File: config.mk
export PLATFORM = ihp-sg13g2
export DESIGN_NAME = hilo_muldiv_flat
export DESIGN_NICKNAME = d
export VERILOG_FILES = /design/src/rtl/hilo_muldiv_if.sv /design/src/rtl/hilo_muldiv.sv /design/src/flat_wrapper.sv
export SDC_FILE = /design/constraint.sdc
export NUM_CORES = 1
export LEC_CHECK = 0
export BUFFER_PORTS_ARGS = -buffer_cell sg13g2_buf_2
export CORE_ASPECT_RATIO = 0.6
export CORE_MARGIN = 20
export CORE_UTILIZATION = 59
export DETAILED_ROUTE_END_ITERATION = 10
export HOLD_SLACK_MARGIN = 0.06
export PLACE_DENSITY = 0.79
export SYNTH_ARGS = -nofsm -noshare
export SYNTH_HDL_FRONTEND = slang
export SYNTH_SLANG_ARGS = --single-unit
File: constraint.sdc
create_clock -name clk -period 4.66 [get_ports clk]
set_input_delay 0.233 -clock clk [delete_from_list [all_inputs] [get_ports clk]]
set_output_delay 0.233 -clock clk [all_outputs]
set_load 0.02 [all_outputs]
File: src/rtl/hilo_muldiv_if.sv
// HI/LO unit command/result bundle.
// master: control unit side (drives op, A, B, cancel; observes hi, lo, busy, done)
// slave : hilo_muldiv side
//   op     [2:0]      command (none/MULT/MULTU/DIV/DIVU/MTHI/MTLO)
//   A, B   [width-1:0] rs / rt operands
//   cancel            abort an in-flight mul/div
//   hi, lo [width-1:0] architectural HI/LO registers
//   busy              mul/div in progress, commands ignored
//   done              one-cycle pulse when a mul/div result is committed
interface hilo_muldiv_if #(
  parameter int unsigned width = 32
);
  logic [2:0]       op;
  logic [width-1:0] A;
  logic [width-1:0] B;
  logic             cancel;
  logic [width-1:0] hi;
  logic [width-1:0] lo;
  logic             busy;
  logic             done;

  modport master (
    output op, A, B, cancel,
    input  hi, lo, busy, done
  );

  modport slave (
    input  op, A, B, cancel,
    output hi, lo, busy, done
  );
endinterface

File: src/rtl/hilo_muldiv.sv
// Sequential HI/LO register unit: owns HI/LO, runs MULT/MULTU/DIV/DIVU one bit
// per cycle (shift-add multiply, restoring divide) and services MTHI/MTLO.
// Ports:
//   clk    system clock, rising edge
//   rst_n  asynchronous active-low reset
//   bus    hilo_muldiv_if.slave (op, A, B, cancel in; hi, lo, busy, done out)
// width must be even and at least 4.
module hilo_muldiv #(
  parameter int unsigned width = 32
) (
  input  logic          clk,
  input  logic          rst_n,
  hilo_muldiv_if.slave  bus
);

  localparam int unsigned cnt_w = $clog2(width);
  localparam int unsigned dw    = 2 * width;

  localparam logic [2:0] op_mult  = 3'b001;
  localparam logic [2:0] op_multu = 3'b010;
  localparam logic [2:0] op_div   = 3'b011;
  localparam logic [2:0] op_divu  = 3'b100;
  localparam logic [2:0] op_mthi  = 3'b101;
  localparam logic [2:0] op_mtlo  = 3'b110;

  localparam logic [1:0] s_idle   = 2'd0;
  localparam logic [1:0] s_calc   = 2'd1;
  localparam logic [1:0] s_commit = 2'd2;

  localparam logic [cnt_w-1:0] cnt_last = cnt_w'(width - 1);

  logic [1:0]       state_q, state_d;
  logic [cnt_w-1:0] cnt_q, cnt_d;
  logic [dw-1:0]    acc_q, acc_d;
  logic [width-1:0] mag_a_q, mag_a_d;
  logic [width-1:0] mag_b_q, mag_b_d;
  logic [width-1:0] a_q, a_d;
  logic             is_div_q, is_div_d;
  logic             neg_lo_q, neg_lo_d;
  logic             neg_hi_q, neg_hi_d;
  logic             dz_q, dz_d;
  logic [width-1:0] hi_q, hi_d;
  logic [width-1:0] lo_q, lo_d;
  logic             busy_q, busy_d;
  logic             done_q, done_d;

  // Operand decode and magnitudes for the start edge
  logic             start_op;
  logic             op_signed;
  logic             a_neg;
  logic             b_neg;
  logic [width-1:0] abs_a;
  logic [width-1:0] abs_b;

  assign start_op  = (bus.op == op_mult) || (bus.op == op_multu) ||
                     (bus.op == op_div)  || (bus.op == op_divu);
  assign op_signed = (bus.op == op_mult) || (bus.op == op_div);
  assign a_neg     = op_signed & bus.A[width-1];
  assign b_neg     = op_signed & bus.B[width-1];
  assign abs_a     = a_neg ? (-bus.A) : bus.A;
  assign abs_b     = b_neg ? (-bus.B) : bus.B;

  // Shift-add step: acc = {partial product, remaining multiplier bits}
  logic [width:0]   mul_sum;
  logic [dw-1:0]    mul_next;

  assign mul_sum  = {1'b0, acc_q[dw-1:width]} +
                    (acc_q[0] ? {1'b0, mag_a_q} : {(width + 1){1'b0}});
  assign mul_next = {mul_sum, acc_q[width-1:1]};

  // Restoring divide step: acc = {partial remainder, dividend/quotient bits}
  logic [width:0]   div_shift;
  logic [width:0]   div_diff;
  logic [dw-1:0]    div_next;

  assign div_shift = acc_q[dw-1:width-1];
  assign div_diff  = div_shift - {1'b0, mag_b_q};
  assign div_next  = div_diff[width]
                   ? {div_shift[width-1:0], acc_q[width-2:0], 1'b0}
                   : {div_diff[width-1:0],  acc_q[width-2:0], 1'b1};

  // Sign correction applied at commit
  logic [dw-1:0]    prod_fix;
  logic [width-1:0] quo_fix;
  logic [width-1:0] rem_fix;

  assign prod_fix = neg_lo_q ? (-acc_q) : acc_q;
  assign quo_fix  = neg_lo_q ? (-acc_q[width-1:0])  : acc_q[width-1:0];
  assign rem_fix  = neg_hi_q ? (-acc_q[dw-1:width]) : acc_q[dw-1:width];

  // State and datapath registers
  always_ff @(posedge clk or negedge rst_n) begin
    if (!rst_n) begin
      state_q  <= s_idle;
      cnt_q    <= '0;
      acc_q    <= '0;
      mag_a_q  <= '0;
      mag_b_q  <= '0;
      a_q      <= '0;
      is_div_q <= 1'b0;
      neg_lo_q <= 1'b0;
      neg_hi_q <= 1'b0;
      dz_q     <= 1'b0;
      hi_q     <= '0;
      lo_q     <= '0;
      busy_q   <= 1'b0;
      done_q   <= 1'b0;
    end else begin
      state_q  <= state_d;
      cnt_q    <= cnt_d;
      acc_q    <= acc_d;
      mag_a_q  <= mag_a_d;
      mag_b_q  <= mag_b_d;
      a_q      <= a_d;
      is_div_q <= is_div_d;
      neg_lo_q <= neg_lo_d;
      neg_hi_q <= neg_hi_d;
      dz_q     <= dz_d;
      hi_q     <= hi_d;
      lo_q     <= lo_d;
      busy_q   <= busy_d;
      done_q   <= done_d;
    end
  end

  // Next-state and output logic
  always_comb begin
    state_d  = state_q;
    cnt_d    = cnt_q;
    acc_d    = acc_q;
    mag_a_d  = mag_a_q;
    mag_b_d  = mag_b_q;
    a_d      = a_q;
    is_div_d = is_div_q;
    neg_lo_d = neg_lo_q;
    neg_hi_d = neg_hi_q;
    dz_d     = dz_q;
    hi_d     = hi_q;
    lo_d     = lo_q;
    busy_d   = busy_q;
    done_d   = 1'b0;

    unique case (state_q)
      s_idle: begin
        if (start_op) begin
          is_div_d = (bus.op == op_div) || (bus.op == op_divu);
          mag_a_d  = abs_a;
          mag_b_d  = abs_b;
          a_d      = bus.A;
          // Product and quotient share the same sign rule; remainder follows the dividend
          neg_lo_d = a_neg ^ b_neg;
          neg_hi_d = a_neg;
          dz_d     = (bus.B == '0);
          // Upper half cleared; lower half holds the bits consumed one per cycle
          acc_d    = is_div_d ? {{width{1'b0}}, abs_a} : {{width{1'b0}}, abs_b};
          cnt_d    = '0;
          busy_d   = 1'b1;
          state_d  = s_calc;
        end else if (bus.op == op_mthi) begin
          hi_d = bus.A;
        end else if (bus.op == op_mtlo) begin
          lo_d = bus.A;
        end
      end

      s_calc: begin
        if (bus.cancel) begin
          cnt_d   = '0;
          busy_d  = 1'b0;
          state_d = s_idle;
        end else begin
          acc_d = is_div_q ? div_next : mul_next;
          if (cnt_q == cnt_last) begin
            cnt_d   = '0;
            state_d = s_commit;
          end else begin
            cnt_d = cnt_q + cnt_w'(1);
          end
        end
      end

      s_commit: begin
        busy_d  = 1'b0;
        state_d = s_idle;
        if (!bus.cancel) begin
          done_d = 1'b1;
          if (!is_div_q) begin
            hi_d = prod_fix[dw-1:width];
            lo_d = prod_fix[width-1:0];
          end else if (dz_q) begin
            // Divide by zero: all-ones quotient, dividend passed through as remainder
            hi_d = a_q;
            lo_d = '1;
          end else begin
            hi_d = rem_fix;
            lo_d = quo_fix;
          end
        end
      end

      default: begin
        cnt_d   = '0;
        busy_d  = 1'b0;
        state_d = s_idle;
      end
    endcase
  end

  assign bus.hi   = hi_q;
  assign bus.lo   = lo_q;
  assign bus.busy = busy_q;
  assign bus.done = done_q;

endmodule

File: src/flat_wrapper.sv
// flat-port wrapper written by rule: the top's interface ports become plain ports
module hilo_muldiv_flat 
#(
  parameter int unsigned width = 32
)
  (clk, rst_n, bus_op, bus_A, bus_B, bus_cancel, bus_hi, bus_lo, bus_busy, bus_done);
  hilo_muldiv_if #(.width(width)) bus_i ();
  input  logic clk;
  input  logic rst_n;
  input wire logic [$bits(bus_i.op)-1:0] bus_op;
  input wire logic [$bits(bus_i.A)-1:0] bus_A;
  input wire logic [$bits(bus_i.B)-1:0] bus_B;
  input wire logic [$bits(bus_i.cancel)-1:0] bus_cancel;
  output wire logic [$bits(bus_i.hi)-1:0] bus_hi;
  output wire logic [$bits(bus_i.lo)-1:0] bus_lo;
  output wire logic [$bits(bus_i.busy)-1:0] bus_busy;
  output wire logic [$bits(bus_i.done)-1:0] bus_done;
  assign bus_i.op = bus_op;
  assign bus_i.A = bus_A;
  assign bus_i.B = bus_B;
  assign bus_i.cancel = bus_cancel;
  assign bus_hi = bus_i.hi;
  assign bus_lo = bus_i.lo;
  assign bus_busy = bus_i.busy;
  assign bus_done = bus_i.done;
  hilo_muldiv #(.width(width)) u_core (.clk(clk), .rst_n(rst_n), .bus(bus_i));
endmodule
Yosys cells after proc, flatten, opt, wreduce, memory -nomap -nowiden
Cells that the tools add are included.

Word-level logic and storage cells: 98. Output and inout port bits: 66. Register bits: 237. Bits of input ports: 70.

Bitwise operators: 4. Equality and inequality tests: 18. Reductions and logical operators: 16. Add/sub/neg operators: 8. Multiplexer cells: 38.

Operator list (count): two-way mux 32 bit (17); two-way mux 64 bit (5); negator 32 bit (4); one-hot mux 32 bit (2 select lines) (2); one-hot mux 64 bit (2 select lines) (1); negator 64 bit (1); adder 32 x 33 -> 33 bit (1); subtractor 33 x 32 -> 33 bit (1); logical NOT 32 bit (1); two-way mux 5 bit (3); one-hot mux 5 bit (3 select lines) (1); != test 2 bit (second input constant) (5); equality test 3 bit (second input constant) (3); AND reduction 2 bit (4); equality test 3 x 2 -> 1 bit (second input constant) (2); two-way mux 2 bit (3); != test 2 x 1 -> 1 bit (second input constant) (3); adder 5 x 1 -> 5 bit (second input constant) (1); equality test 5 bit (second input constant) (1); logical OR 1 bit (5); AND reduction 5 bit (1); two-way mux 1 bit (4); one-hot mux 2 bit (2 select lines) (1); AND reduction 4 bit (1); other kinds (11) (13).

Logic depth before layout (Yosys ltp)
Gate-level depths: netlist of the first run.

Depth in word-level cells: 7. Mapped depth: 23. Depth with buffers taken out: 16.

Least setup slack after synthesis of the first run
No wires, ideal clock.

Path type: reg2reg. Start point: register u_core.acc_q[0]. End point: register u_core.hi_q[25] (netlist: u_core.bus.hi[25]). Cell stages (with the launch flop): 24. Path slack: 1.801 ns. Path buffers: 7. Clock period less this slack: 2.859 ns. Library setup time: 0.125 ns. Required time: 4.535 ns. Arrival: 2.733 ns. Path through: dfrbpq_1 > buf_8 > or4_1 > buf_4 > nor4_2 > nand4_1 > nand2b_2 > or4_1 > buf_4 > or4_1 > buf_4 > nor3_2 > nand3b_1 > buf_4 > nor3_2 > and2_1 > buf_8 > and4_1 > buf_8 > nand2_2 > nand2_1 > mux2_1 > o21ai_1 > nand3_1.

Word-level cells in the longest chain between the ends: 5.

Ends and longest elaborated chain: from (decl) (RTL line hilo_muldiv.sv:34) `logic [dw-1:0] acc_q, acc_d;`; from (signal assigned) (RTL line hilo_muldiv.sv:96) `acc_q <= '0;`; from (signal assigned) (RTL line hilo_muldiv.sv:111) `acc_q <= acc_d;`; negator 64 bit (RTL line hilo_muldiv.sv:87) `assign prod_fix = neg_lo_q ? (-acc_q) : acc_q;`; two-way mux 64 bit (RTL line hilo_muldiv.sv:87); two-way mux 32 bit (RTL line hilo_muldiv.sv:187) `if (!is_div_q) begin`; two-way mux 32 bit (RTL line hilo_muldiv.sv:185) `if (!bus.cancel) begin`; one-hot mux 32 bit (2 select lines) (RTL line hilo_muldiv.sv:143) `unique case (state_q)`; to (signal assigned) (RTL line hilo_muldiv.sv:119) `hi_q <= hi_d;`; to (decl) (RTL line hilo_muldiv.sv:42) `logic [width-1:0] hi_q, hi_d;`.

Every way passes these cells. The select of a mux whose other input is x is not followed. A chain may end at the register's enable or synchronous reset.

Worst setup path in the final report of the first run
Start point: register u_core.acc_q[0]. End point: register u_core.acc_q[61].

Word-level cells in the longest chain between the ends: 5.

Ends and longest elaborated chain: two-way mux 32 bit (RTL line hilo_muldiv.sv:68) `(acc_q[0] ? {1'b0, mag_a_q} : {(width + 1){1'b0}});`; adder 32 x 33 -> 33 bit (RTL line hilo_muldiv.sv:67) `assign mul_sum = {1'b0, acc_q[dw-1:width]} +`; two-way mux 64 bit (RTL line hilo_muldiv.sv:172) `acc_d = is_div_q ? div_next : mul_next;`; two-way mux 64 bit (RTL line hilo_muldiv.sv:167) `if (bus.cancel) begin`; one-hot mux 64 bit (2 select lines) (RTL line hilo_muldiv.sv:143).

Every way passes these cells. The select of a mux whose other input is x is not followed.

==> metrics, run 1 <==
core box area 58230 um2; Metal3 routed WL 43100 um; Avg Cell Area, Syn 13.17 um2; critical hold path startpoint bus_A[22]; unrepaired setup endpoints after global routing no; Seq/Total Area, Yosys 0.3296; Syn Inst Count 2664; Metal4 WL 6483 um; CP required 4.81 ns; minimum clock period 3.810 ns; Main synth FF type dfrbpq_1; Synth top area share 0.3296; most common cell after layout, fill and taps aside o21ai_1; Pleak 1552 nW; Synthesis Warnings 1; die area 81200 um2; max-fanout violation count 0; largest family of logic cells by synthesized area simple AND/OR/NAND/NOR gates; Worst-Skew Late Latency 0.27 ns; Placement Rows 49; clk sinks 236; hold_buf cts 0; CP delay by family, top simple AND/OR/NAND/NOR gates; number of antenna violations at the first check in global routing 0; Tot GR Track Use 0.1388; crit path launch type flip-flop; Max Used Layer Metal5; most frequent cells in the layout 367 x o21ai_1, 326 x nand2_1, 244 x buf_1; power density over cell area 270.0 nW/um2; Worst-Margin Slew 0.5729 ns; IO buf count 135; n_diodes 0; Crit Path Class flip-flop to flip-flop; CTS tree built; simple logic cell fraction of the synthesized area 0.2360; Hold Path Class input port to flip-flop; Post-DRT Antenna Nets 0; vias in the first global route 18.95k; total clock buffers created by CTS 39; Netlist cell types 40; hold-critical path depth 3; Fin Hold WS 0.1958 ns; Crit Reg-Reg Startpoint u_core.acc_q[0]; clock slew at reported path FFs 0.03 ns; multiplexer share of the synthesized area 0.04247; fin crit share 0.8176; Tap Cells 0; status finished, final reports clean; largest stage delay on the critical path 0.42 ns; root buf cell buf_16; Worst setup EP type flip-flop; post-DR wirelength/cell 32.34 um; cell taking the most area after synthesis dfrbpq_1; Cell Count, Final, Fillers Out 2741; Inst Count DP 2699; GRT overflow 0; largest cells by area after synthesis dfrbpq_1 33%, o21ai_1 9.5%, nand2_1 6.7%; cell mode on critical path buf_1; Setup Buffers After CTS 0; Top-Level Pins 136; clk_skew 0.01003 ns; RR Endpoint u_core.acc_q[61]; CP max-delay cell a221oi_1; crit-path cells buf_1 -> buf_1 -> buf_1 -> buf_1 -> buf_1 -> nand2_1 -> xnor2_1 -> o21ai_1 -> nor4_1 -> nand3_1 -> a21oi_1 -> nor4_1 -> nand2_1 -> a221oi_1 -> a21oi_1 -> or2_1 -> a221oi_1 -> nand4_1 -> mux2_1 -> nand3_1; Metal2 WL 37990 um; Slew Viols, Final 0; Via Count 19.52k; Pre-antenna DRT Iters 5; Max-Slew Margin vs Limit 0.7715; fin nets 2810; syn_nets 2734; reg2reg setup slack 0.85 ns; final setup TNS 0 ns; # DRC 0; largest net degree at the start of global routing 9; max cap viols 0; synthesis-to-finish area growth 5.111%; DR iter-0 viols 1567; data arrival time of the critical path 3.96 ns; compound-cell area share of the yosys netlist 0.2007; share of layout cells above drive strength 1 0.07698; global-route wire length before repair 133500 um; final hold vios 0; CP bufs+invs 5; reg2reg path depth 20; htree depth 3; width of the die 354.8 um; Total Wirelength 88640 um; vias per cell 7.122; XOR/XNOR Fraction of Synth Area 0.08650; post-CTS sizing 0; Worst Hold Path EP u_core.bus.hi[22]; flops & latches, synth 236; routability cong. 0.5896; Starting Density 0.6023; Peak VDD IR 0.007086 V; Critical Path Fanout Max 8; Peak Freq 262.5 MHz; hpwl dp 71870 um; die extent in y 228.9 um; Mapped Area 35080 um2; Setup violations, final 0; clk buf depth 3
==> cells by family (layout without fill, tap and decap cells) <==
logic type	after synthesis	in the layout
muxes	82	82
xor gates and xnor gates	209	209
buffers and inverters	454	531
and+or+nand+nor	958	958
AOI/OAI and AO/OA	725	725
DFF	236	236
==> worst reg2reg max path, stage by stage, from the launching register on <==
cell and delay [ns]:
dfrbpq_1 0.25, buf_1 0.22, buf_1 0.19, buf_1 0.21
buf_1 0.17, buf_1 0.19, nand2_1 0.09, xnor2_1 0.13
o21ai_1 0.09, nor4_1 0.12, nand3_1 0.10, a21oi_1 0.10
nor4_1 0.22, nand2_1 0.19, a221oi_1 0.42, a21oi_1 0.22
or2_1 0.17, a221oi_1 0.18, nand4_1 0.19, mux2_1 0.17
nand3_1 0.07
==> cell type report <==
type                       instances  area, um2
clock buffer                      41       1860
fill                            3013      21360
clock inverter                     1      10.89
timing repair buffer             379       2996
inverter                         110      600.6
sequential                       236      11560
multi-input combinational       1974      19840
==> routing by layer <==
metal | up-vias | global-route usage
Metal1 | 9290 | -
Metal4 | 74 | 0.008236
Metal5 | - | 0.003497
Metal3 | 1138 | 0.2443
Metal2 | 9019 | 0.3056
==> per-stage QoR <==
| step | setup WS, ns | util | area (um2) | total power, mW |
|---|---|---|---|---|
| after floorplan | 1.801 | - | 35080 | 6.996 |
| after global routing | 0.6780 | 0.6331 | 36870 | 10.41 |
| after global placement | 1.150 | 0.6010 | 35000 | 7.756 |
| after CTS | 1.016 | 0.6331 | 36870 | 9.840 |
| final | 0.8498 | 0.6331 | 36870 | 9.955 |
| after detailed placement | 1.036 | 0.6010 | 35000 | 7.872 |
==> sequential cells by signal, summed over array words and instances, names as in the netlist <==
register and count:
u_core.bus.busy 1, u_core.a_q 32, u_core.dz_q 1, u_core.neg_hi_q 1, u_core.acc_q 64, u_core.bus.hi 32, u_core.bus.done 1, u_core.mag_b_q 32
u_core.is_div_q 1, u_core.mag_a_q 31, u_core.cnt_q 5, u_core.state_q 2, u_core.bus.lo 32, u_core.neg_lo_q 1
==> power by group <==
| part | total (mW) | switching [mW] | internal (mW) |
|---|---|---|---|
| Clock | 1.96 | 0.674 | 1.28 |
| Sequential | 4.24 | 0.556 | 3.69 |
| Combinational | 3.75 | 2.33 | 1.43 |
==> synthesized netlist by cell type (31+ instances only) <==
cell and number:
a21oi_1 205, buf_2 35, buf_4 46, xor2_1 59, dfrbpq_1 236, nand2b_1 59
or2_1 32, nand4_1 32, nand3_1 60, a22oi_1 86, a221oi_1 33, xnor2_1 150
nor3_1 75, inv_1 109, nor2b_1 40, and2_1 38, buf_1 252, a21o_1 31
mux2_1 81, o21ai_1 367, nor2_1 189, nand2_1 326
==> worst max path at each step <==
stage	startpoint	end	slack, ns	cells after the start
2_1_floorplan	u_core.acc_q[0]	u_core.bus.hi[25]	1.80	23
3_3_place_gp	bus_B[0]	u_core.acc_q[31]	1.15	17
3_5_place_dp	u_core.acc_q[0]	u_core.acc_q[61]	1.04	20
4_1_cts	u_core.acc_q[0]	u_core.acc_q[61]	1.02	20
5_1_grt	u_core.acc_q[0]	u_core.acc_q[61]	0.68	20
6_report	u_core.acc_q[0]	u_core.acc_q[61]	0.85	20
(Power assumes the default switching activity.)
==> inputs of run 2 (changes only) <==
Clock period 4.66 ns to 3.9 ns, I/O delays scaled along.
==> metrics, run 2 (same netlist as run 1, synthesis figures left out) <==
status finished, final reports clean; Setup Buffers After CTS 0; Starting Density 0.6023; clk sinks 236; die extent in y 228.9 um; Pleak 1558 nW; GRT overflow 0; die area 81200 um2; Peak VDD IR 0.006587 V; minimum clock period 3.534 ns; DR iter-0 viols 1533; Worst Hold Path EP u_core.bus.hi[22]; clock slew at reported path FFs 0.02 ns; Hold Path Class input port to flip-flop; number of antenna violations at the first check in global routing 0; Worst setup EP type flip-flop; hold_buf cts 0; hold-critical path depth 3; reg2reg setup slack 0.37 ns; critical hold path startpoint bus_A[22]; Tap Cells 0; reg2reg path depth 19; most common cell after layout, fill and taps aside o21ai_1; Max-Slew Margin vs Limit 0.7667; Metal4 WL 6674 um; Pwr Total 11.94 mW; clk buf depth 3; pre-CTS setup slack 0.4796 ns; share of layout cells above drive strength 1 0.07799; Top-Level Pins 136; power density over cell area 323.6 nW/um2; n_diodes 0; Critical Path Fanout Max 7; fin crit share 0.9061; largest net degree at the start of global routing 9; Metal2 WL 38820 um; Tot GR Track Use 0.1391; Total Wirelength 89350 um; post-CTS sizing 0; CP required 4.04 ns; Metal3 routed WL 42880 um; crit path launch type flip-flop; FF/Latch Area 11560 um2; Post-DRT Antenna Nets 0; PnR worst setup slack 0.3661 ns; Pre-antenna DRT Iters 5; data arrival time of the critical path 3.67 ns; synthesis-to-finish area growth 5.188%; max cap viols 0; max reg flops 64; Placement Rows 49; routability cong. 0.6040; max-fanout violation count 0; CTS tree built; Crit Path Class flip-flop to flip-flop; Via Count 19.78k; unrepaired setup endpoints after global routing no; Crit Reg-Reg Startpoint u_core.acc_q[0]; Biggest register u_core.acc_q; clk_skew 0.008315 ns; fin util 0.6336; fin nets 2813; Slew Viols, Final 0; htree depth 3; width of the die 354.8 um; post-DR wirelength/cell 32.56 um; IO buf count 135; # DRC 0; Setup violations, final 0; Worst-Skew Late Latency 0.27 ns; final setup TNS 0 ns; final hold vios 0; most frequent cells in the layout 367 x o21ai_1, 326 x nand2_1, 244 x buf_1; RR Endpoint u_core.acc_q[61]; vias in the first global route 19.07k; vias per cell 7.208; root buf cell buf_16; global-route wire length before repair 133700 um; area of the multi-input gates 19840 um2; Worst-Margin Slew 0.5850 ns; Peak Freq 283.0 MHz; hpwl dp 72040 um; Filler Cells Inserted 2982; core box area 58230 um2; total clock buffers created by CTS 39
-- run 2: worst max path at each step --
stage	endpoint	cells past startpoint	start	slack, ns
6_report	u_core.acc_q[61]	19	u_core.acc_q[0]	0.37
5_1_grt	u_core.acc_q[62]	19	u_core.acc_q[0]	0.14
4_1_cts	u_core.acc_q[62]	19	u_core.acc_q[0]	0.45
3_5_place_dp	u_core.acc_q[62]	19	u_core.acc_q[0]	0.48
3_3_place_gp	u_core.acc_q[31]	17	bus_B[0]	0.63
2_1_floorplan	u_core.bus.hi[25]	23	u_core.acc_q[0]	1.04
-- run 2: per-layer routing --
layer,share of wire,GRT usage,up-vias
Metal5,0.011,0.003247,-
Metal4,0.075,0.007333,74
Metal3,0.48,0.2419,1165
Metal2,0.43,0.3117,9236
Metal1,-,-,9305
-- run 2: final cells by class --
cell class | instances | share of cell area
repair buffers | 382 | 0.08193
inverters | 110 | 0.01628
flip-flops and latches | 236 | 0.3134
multi-input cells | 1974 | 0.5377
clock inverters | 1 | 0.0002951
clock buffers | 41 | 0.05041
-- run 2: critical path: stages, from the launching register on --
cell and delay (ns):
dfrbpq_1 0.21, buf_1 0.20, buf_1 0.18, buf_1 0.17, buf_1 0.18, nand2_1 0.09
xnor2_1 0.13, o21ai_1 0.09, nor4_1 0.12, a21oi_1 0.17, a21oi_1 0.07, nor4_1 0.27
nand2_1 0.18, a221oi_1 0.38, a21oi_1 0.21, or2_1 0.17, a221oi_1 0.15, nand4_1 0.17
mux2_1 0.17, nand3_1 0.07
-- run 2: power breakdown --
part / internal (mW) / switching, mW
combinational: 1.71 / 2.80
clock: 1.53 / 0.805
sequential: 4.41 / 0.680
total: 7.65 / 4.29
-- run 2: through the flow --
| stage | cells | hold slack [ns] | cell area, um2 |
|---|---|---|---|
| global route | 2744 | 0.1312 | 36900 |
| finish | 2744 | 0.1590 | 36900 |
| CTS | 2744 | 0.1178 | 36900 |
| detailed placement | 2702 | 0.2755 | 35030 |
| global placement | 2702 | 0.2735 | 35030 |
| floorplan | 2664 | 0.2613 | 35080 |
